## src/rtl/ser_frame_rx.sv

```systemverilog
// rtl/ser_frame_rx.sv - serial frame receiver: start-flag sync, abort-flag filtering, serial and word output
//
// Ports:
//   clk       in   rising-edge clock
//   rst       in   asynchronous active-low reset
//   RcIn      in   serial line input, sampled every rising edge
//   txOut     out  forwarded payload bit
//   txValid   out  txOut holds a payload bit this cycle
//   txAbort   out  one-cycle pulse when a frame is aborted
//   wordOut   out  packed payload word, first received bit in the MSB
//   wordValid out  one-cycle pulse, wordOut valid
//   frameDone out  one-cycle pulse with the last payload bit of a frame
//   bitCount  out  payload bits forwarded in the current frame
module ser_frame_rx #(
    parameter int                FLAG_W     = 8,
    parameter logic [FLAG_W-1:0] START_FLAG = 8'h7E,
    parameter logic [FLAG_W-1:0] ABORT_FLAG = 8'h81,
    parameter int                DATA_W     = 8,
    parameter int                MAX_BITS   = 96,
    parameter int                LEN_W      = 8
) (
    input  logic              clk,
    input  logic              rst,
    input  logic              RcIn,
    output logic              txOut,
    output logic              txValid,
    output logic              txAbort,
    output logic [DATA_W-1:0] wordOut,
    output logic              wordValid,
    output logic              frameDone,
    output logic [LEN_W-1:0]  bitCount
);

    localparam int FC_W = $clog2(FLAG_W + 1);
    localparam int WC_W = $clog2(DATA_W + 1);

    localparam logic [LEN_W-1:0] WIN_CNT    = LEN_W'(FLAG_W);
    localparam logic [LEN_W-1:0] MAX_CNT    = LEN_W'(MAX_BITS);
    localparam logic [FC_W-1:0]  FLUSH_INIT = FC_W'(FLAG_W - 1);
    localparam logic [WC_W-1:0]  FULL_CNT   = WC_W'(DATA_W - 1);

    typedef enum logic [1:0] {
        S_IDLE,
        S_DATA,
        S_FLUSH
    } state_t;

    state_t              r_state;
    logic [FLAG_W-1:0]   r_sr;
    logic [LEN_W-1:0]    r_rx_cnt;
    logic [FC_W-1:0]     r_flush_cnt;
    logic [DATA_W-1:0]   r_wsh;
    logic [WC_W-1:0]     r_wcnt;

    logic                r_tx_out;
    logic                r_tx_valid;
    logic                r_tx_abort;
    logic [DATA_W-1:0]   r_word_out;
    logic                r_word_valid;
    logic                r_frame_done;
    logic [LEN_W-1:0]    r_bit_cnt;

    logic                w_window;
    logic                w_abort;
    logic                w_emit;
    logic                w_last;
    logic                w_bit;
    logic                w_word_full;
    logic [DATA_W-1:0]   w_word_next;
    logic [WC_W-1:0]     w_pad;
    logic [DATA_W-1:0]   w_word_pad;

    // The shift register holds only payload once FLAG_W payload bits have
    // been sampled; before that it still contains start-flag bits.
    assign w_window    = (r_rx_cnt >= WIN_CNT);
    assign w_abort     = (r_state == S_DATA) && w_window && (r_sr == ABORT_FLAG);
    assign w_emit      = ((r_state == S_DATA) && w_window && !w_abort) ||
                         ((r_state == S_FLUSH) && (r_flush_cnt != '0));
    assign w_last      = (r_state == S_FLUSH) && (r_flush_cnt == FC_W'(1));
    assign w_bit       = r_sr[FLAG_W-1];
    assign w_word_full = (r_wcnt == FULL_CNT);
    assign w_word_next = {r_wsh[DATA_W-2:0], w_bit};
    // Left-align a short final word; the shift also drops stale upper bits.
    assign w_pad       = FULL_CNT - r_wcnt;
    assign w_word_pad  = w_word_next << w_pad;

    always_ff @(posedge clk or negedge rst) begin
        if (!rst) begin
            r_state      <= S_IDLE;
            r_sr         <= '0;
            r_rx_cnt     <= '0;
            r_flush_cnt  <= '0;
            r_wsh        <= '0;
            r_wcnt       <= '0;
            r_tx_out     <= 1'b0;
            r_tx_valid   <= 1'b0;
            r_tx_abort   <= 1'b0;
            r_word_out   <= '0;
            r_word_valid <= 1'b0;
            r_frame_done <= 1'b0;
            r_bit_cnt    <= '0;
        end else begin
            r_sr         <= {r_sr[FLAG_W-2:0], RcIn};
            r_tx_out     <= 1'b0;
            r_tx_valid   <= 1'b0;
            r_tx_abort   <= 1'b0;
            r_word_valid <= 1'b0;
            r_frame_done <= 1'b0;

            case (r_state)
                S_IDLE: begin
                    if (r_sr == START_FLAG) begin
                        // The bit sampled on this edge is payload bit 0.
                        r_state   <= S_DATA;
                        r_rx_cnt  <= LEN_W'(1);
                        r_bit_cnt <= '0;
                        r_wsh     <= '0;
                        r_wcnt    <= '0;
                    end
                end
                S_DATA: begin
                    if (w_abort) begin
                        r_tx_abort <= 1'b1;
                        r_sr       <= '0;
                        r_state    <= S_IDLE;
                    end else if (r_rx_cnt == MAX_CNT) begin
                        // Last bit is sampled; drain the FLAG_W-1 bits still held.
                        r_state     <= S_FLUSH;
                        r_flush_cnt <= FLUSH_INIT;
                    end else begin
                        r_rx_cnt <= r_rx_cnt + LEN_W'(1);
                    end
                end
                S_FLUSH: begin
                    if (r_flush_cnt == '0) begin
                        r_sr    <= '0;
                        r_state <= S_IDLE;
                    end else begin
                        r_flush_cnt <= r_flush_cnt - FC_W'(1);
                    end
                end
                default: begin
                    r_state <= S_IDLE;
                end
            endcase

            if (w_emit) begin
                r_tx_valid <= 1'b1;
                r_tx_out   <= w_bit;
                r_bit_cnt  <= r_bit_cnt + LEN_W'(1);
                if (w_word_full) begin
                    r_word_out   <= w_word_next;
                    r_word_valid <= 1'b1;
                    r_wsh        <= '0;
                    r_wcnt       <= '0;
                end else begin
                    r_wsh  <= w_word_next;
                    r_wcnt <= r_wcnt + WC_W'(1);
                    if (w_last) begin
                        r_word_out   <= w_word_pad;
                        r_word_valid <= 1'b1;
                    end
                end
                if (w_last) begin
                    r_frame_done <= 1'b1;
                end
            end
        end
    end

    assign txOut     = r_tx_out;
    assign txValid   = r_tx_valid;
    assign txAbort   = r_tx_abort;
    assign wordOut   = r_word_out;
    assign wordValid = r_word_valid;
    assign frameDone = r_frame_done;
    assign bitCount  = r_bit_cnt;

endmodule

```

## config.mk

```make
export PLATFORM = asap7
export DESIGN_NAME = ser_frame_rx
export DESIGN_NICKNAME = d
export VERILOG_FILES = /design/src/rtl/ser_frame_rx.sv
export SDC_FILE = /design/constraint.sdc
export NUM_CORES = 1
export LEC_CHECK = 0
export BUFFER_PORTS_ARGS = -buffer_cell BUFx2_ASAP7_75t_R
export CAP_MARGIN = 30
export CELL_PAD_IN_SITES_DETAIL_PLACEMENT = 1
export CELL_PAD_IN_SITES_GLOBAL_PLACEMENT = 2
export CORE_MARGIN = 2
export CORE_UTILIZATION = 40
export CORNER = WC
export DETAILED_ROUTE_END_ITERATION = 12
export PLACE_DENSITY = 0.91
export SLEW_MARGIN = 5
export SYNTH_ARGS = -nofsm -noshare
export SYNTH_HDL_FRONTEND = slang
export SYNTH_SLANG_ARGS = --single-unit
export TNS_END_PERCENT = 10
```

## constraint.sdc

```tcl
# times in ps, capacitances in fF
create_clock -name clk -period 480 [get_ports clk]
set_clock_uncertainty 20 [all_clocks]
set_input_delay 24 -clock clk [delete_from_list [all_inputs] [get_ports clk]]
set_output_delay 24 -clock clk [all_outputs]
set_load 3 [all_outputs]
```

==> results.toml <==
[placement]
portBuffers = 23
hpwl_microns = 727
routabilityCongestion = 0.557
placed_cell_area_sq_um = 52.8
place_ws_ps = 7.22
place_inst = 500

[synth]
ys.flop_type = "DFFASRHQNx1"
synthCells = 343
async_reset_ff_share_pct = 100
yosysWarningCount = 1
yosysTopAreaCell = "DFFASRHQNx1"
syn-cell-area_sq_um = 46.6
synth_seq_cells = 54
yosys-top-cells-area = "DFFASRHQNx1 (44%), OA211x2 (5.3%), INVx1 (5.1%)"
ys_types = 37
synth_area_per_cell_sq_um = 0.136
seq_area_frac_synth_pct = 43.9
synth_top_area_share_pct = 43.9

[global_route]
grt-ovfl-total = 0
grt_usage_pct = 5.72
grt_pass1_wl_microns = 1630
first_global_vias = 3315
grt_start_max_net_pins = 30

[pwr]
p_per_area_nw_per_um2 = 3590
ir_drop_mv = 1.49
leakage_nw = 618

[timing]
slew_viol_final = 0
setup_viol = 0
worst_slew_pin_slew_ps = 172
setup_slack_ps = 14.7
grt_setup_unrepaired = "false"
max_freq_mhz = 2150
slew_headroom_pct = 46.3
fin_tns_setup_ps = 0
timing.final.crit_share_pct = 96.9
hold_violations = 0
hold-worst-slack_ps = 15.4
fin_crit_ps = 465

[finish]
area_growth_pct = 16.1
post_layout_nonfiller_instances = 514
fill_cells = 775
num_antenna_cells = 0
stdcell_area_sq_um = 54.1
final_cell_mix = "INVx1 (54), DFFASRHQNx1 (54), TIEHIx1 (54), BUFx2 (48), AO21x1 (26)"
layout.nets = 439
layout-drive-gt1-share_pct = 32.1

[worst_setup_path]
path_class = "reg -> reg"
path_max_fanout = 12
critPathLaunchType = "flip-flop"
worstPathRequired_ps = 520
cp.arrival_ps = 506
end_kind = "flip-flop"

[run_status]
status = "complete, no violations"

[run]
max_cap_viol_count = 0

[floorplan]
row_count = 39
coreArea_sq_um = 113
die_y_microns = 14.8
die_w_microns = 14.8
io-pin-count = 24
start_util_pct = 41.4
die-area_sq_um = 219

[clocking]
clock_latency_ps = 86
clkTransAtPathRegs_ps = 43
cts_root_buf = "BUFx4"
cts_max_level = 2
numClockSinks = 54
clockBufferDepth = 2
cts_made_buffers = 5
cts_setup_buffers = 0
cts_tree = "done"

[detailed_routing]
drt-pass1-iter-count = 4
via_per_inst = 6.74
drt_iter0_drc = 90
drtAntennaViolNets = 0
wl_microns = 992
vias = 3462
wire_per_inst_microns = 1.93
drc = 0

[worst_hold_path]
min_path_type = "in -> reg"
## path summary, 6_finish.rpt
check | slack, ps | start | endpoint | cells after the start
max reg2reg | 15 | r_state[0]$_DFFE_PN0P_ | r_wsh[1]$_DFFE_PN0P_ | 6
max in group asynchronous | 349 | rst | r_rx_cnt[2]$_DFFE_PN0P_ | 5
min reg2reg | 66 | wordOut[0]$_DFFE_PN0P_ | wordOut[0]$_DFFE_PN0P_ | 1
min | 15 | RcIn | r_sr[0]$_DFF_PN0_ | 6
max | 15 | r_state[0]$_DFFE_PN0P_ | r_wsh[1]$_DFFE_PN0P_ | 6
min in group asynchronous | 23 | rst | r_flush_cnt[0]$_DFFE_PN0P_ | 5
## metal layers
| metal | track usage [%] | wire [microns] |
|---|---|---|
| M7 | 0 | 0 |
| M3 | 11.7 | 493 |
| M5 | 1.25 | 17 |
| M4 | 1.64 | 68 |
| M2 | 13.1 | 413 |
| M6 | 0 | 0 |
## through the flow
step / total power (W) / util [%]
floorplan: 0.000134 / -
global placement: 0.000145 / 46.9
detailed placement: 0.000146 / 46.9
CTS: 0.000196 / 47.9
global route: 0.000203 / 48.0
finish: 0.000194 / 48.0
## sequential cells by signal, indices dropped and copies added, names as in the netlist
| register | cells |
|---|---|
| bitCount | 8 |
| r_rx_cnt | 8 |
| r_sr | 8 |
| wordOut | 8 |
| r_wsh | 7 |
| r_flush_cnt | 4 |
| r_wcnt | 4 |
| r_state | 2 |
| frameDone | 1 |
| txAbort | 1 |
| txOut | 1 |
| txValid | 1 |
| wordValid | 1 |
## final cells by class
cell class                      instances  area [sq um]  share of cell area, %
Clock buffer                            6         0.583                   1.08
Sequential cell                        54          20.5                   37.9
Multi-Input combinational cell        214          21.9                   40.5
Tie cell                               54          2.36                   4.37
Timing Repair Buffer                   52          3.95                   7.31
Tap cell                               78          2.27                   4.21
Inverter                               55          2.42                   4.48
Clock inverter                          1        0.0875                  0.162
## logic make-up after synthesis
| group | share of synthesized area, % |
|---|---|
| and+or+nand+nor | 23.6 |
| buffers and inverters | 9.08 |
| AOI/OAI and AO/OA | 23.0 |
| DFF | 43.9 |
| other | 0.0939 |
| xor gates and xnor gates | 0.344 |
## where the power goes
part           leakage [nW]  internal [W]  total (W)  switching [W]
combinational           503     0.0000260  0.0000634      0.0000368
clock                  10.6     0.0000173  0.0000494      0.0000321
sequential              105     0.0000747  0.0000812     0.00000644
total                   618      0.000118   0.000194      0.0000753
## repair_timing
action	in CTS	in global routing
endpoints found under the hold margin	26	0
gates resized for setup	0	3
hold buffers	7	0
endpoints found under the setup margin	0	6
## critical path, cell delays in order, from the launching register on
cell and delay, ps:
DFFASRHQNx1 138, NAND2x1 34, OR5x1 50, OR2x2 55, BUFx2 64, AND4x1 53
AO21x1 26
## synth_stat cells, drive strengths merged, types with 7 or more instances
| master | number |
|---|---|
| INV | 55 |
| DFFASRHQN | 54 |
| AO21 | 33 |
| AND2 | 23 |
| OA211 | 21 |
| NAND2 | 20 |
| BUF | 19 |
| NOR2 | 18 |
| OR3 | 17 |
| OA21 | 16 |
| AND4 | 15 |
| AND3 | 10 |
| AO221 | 7 |
(Power assumes the default switching activity.)
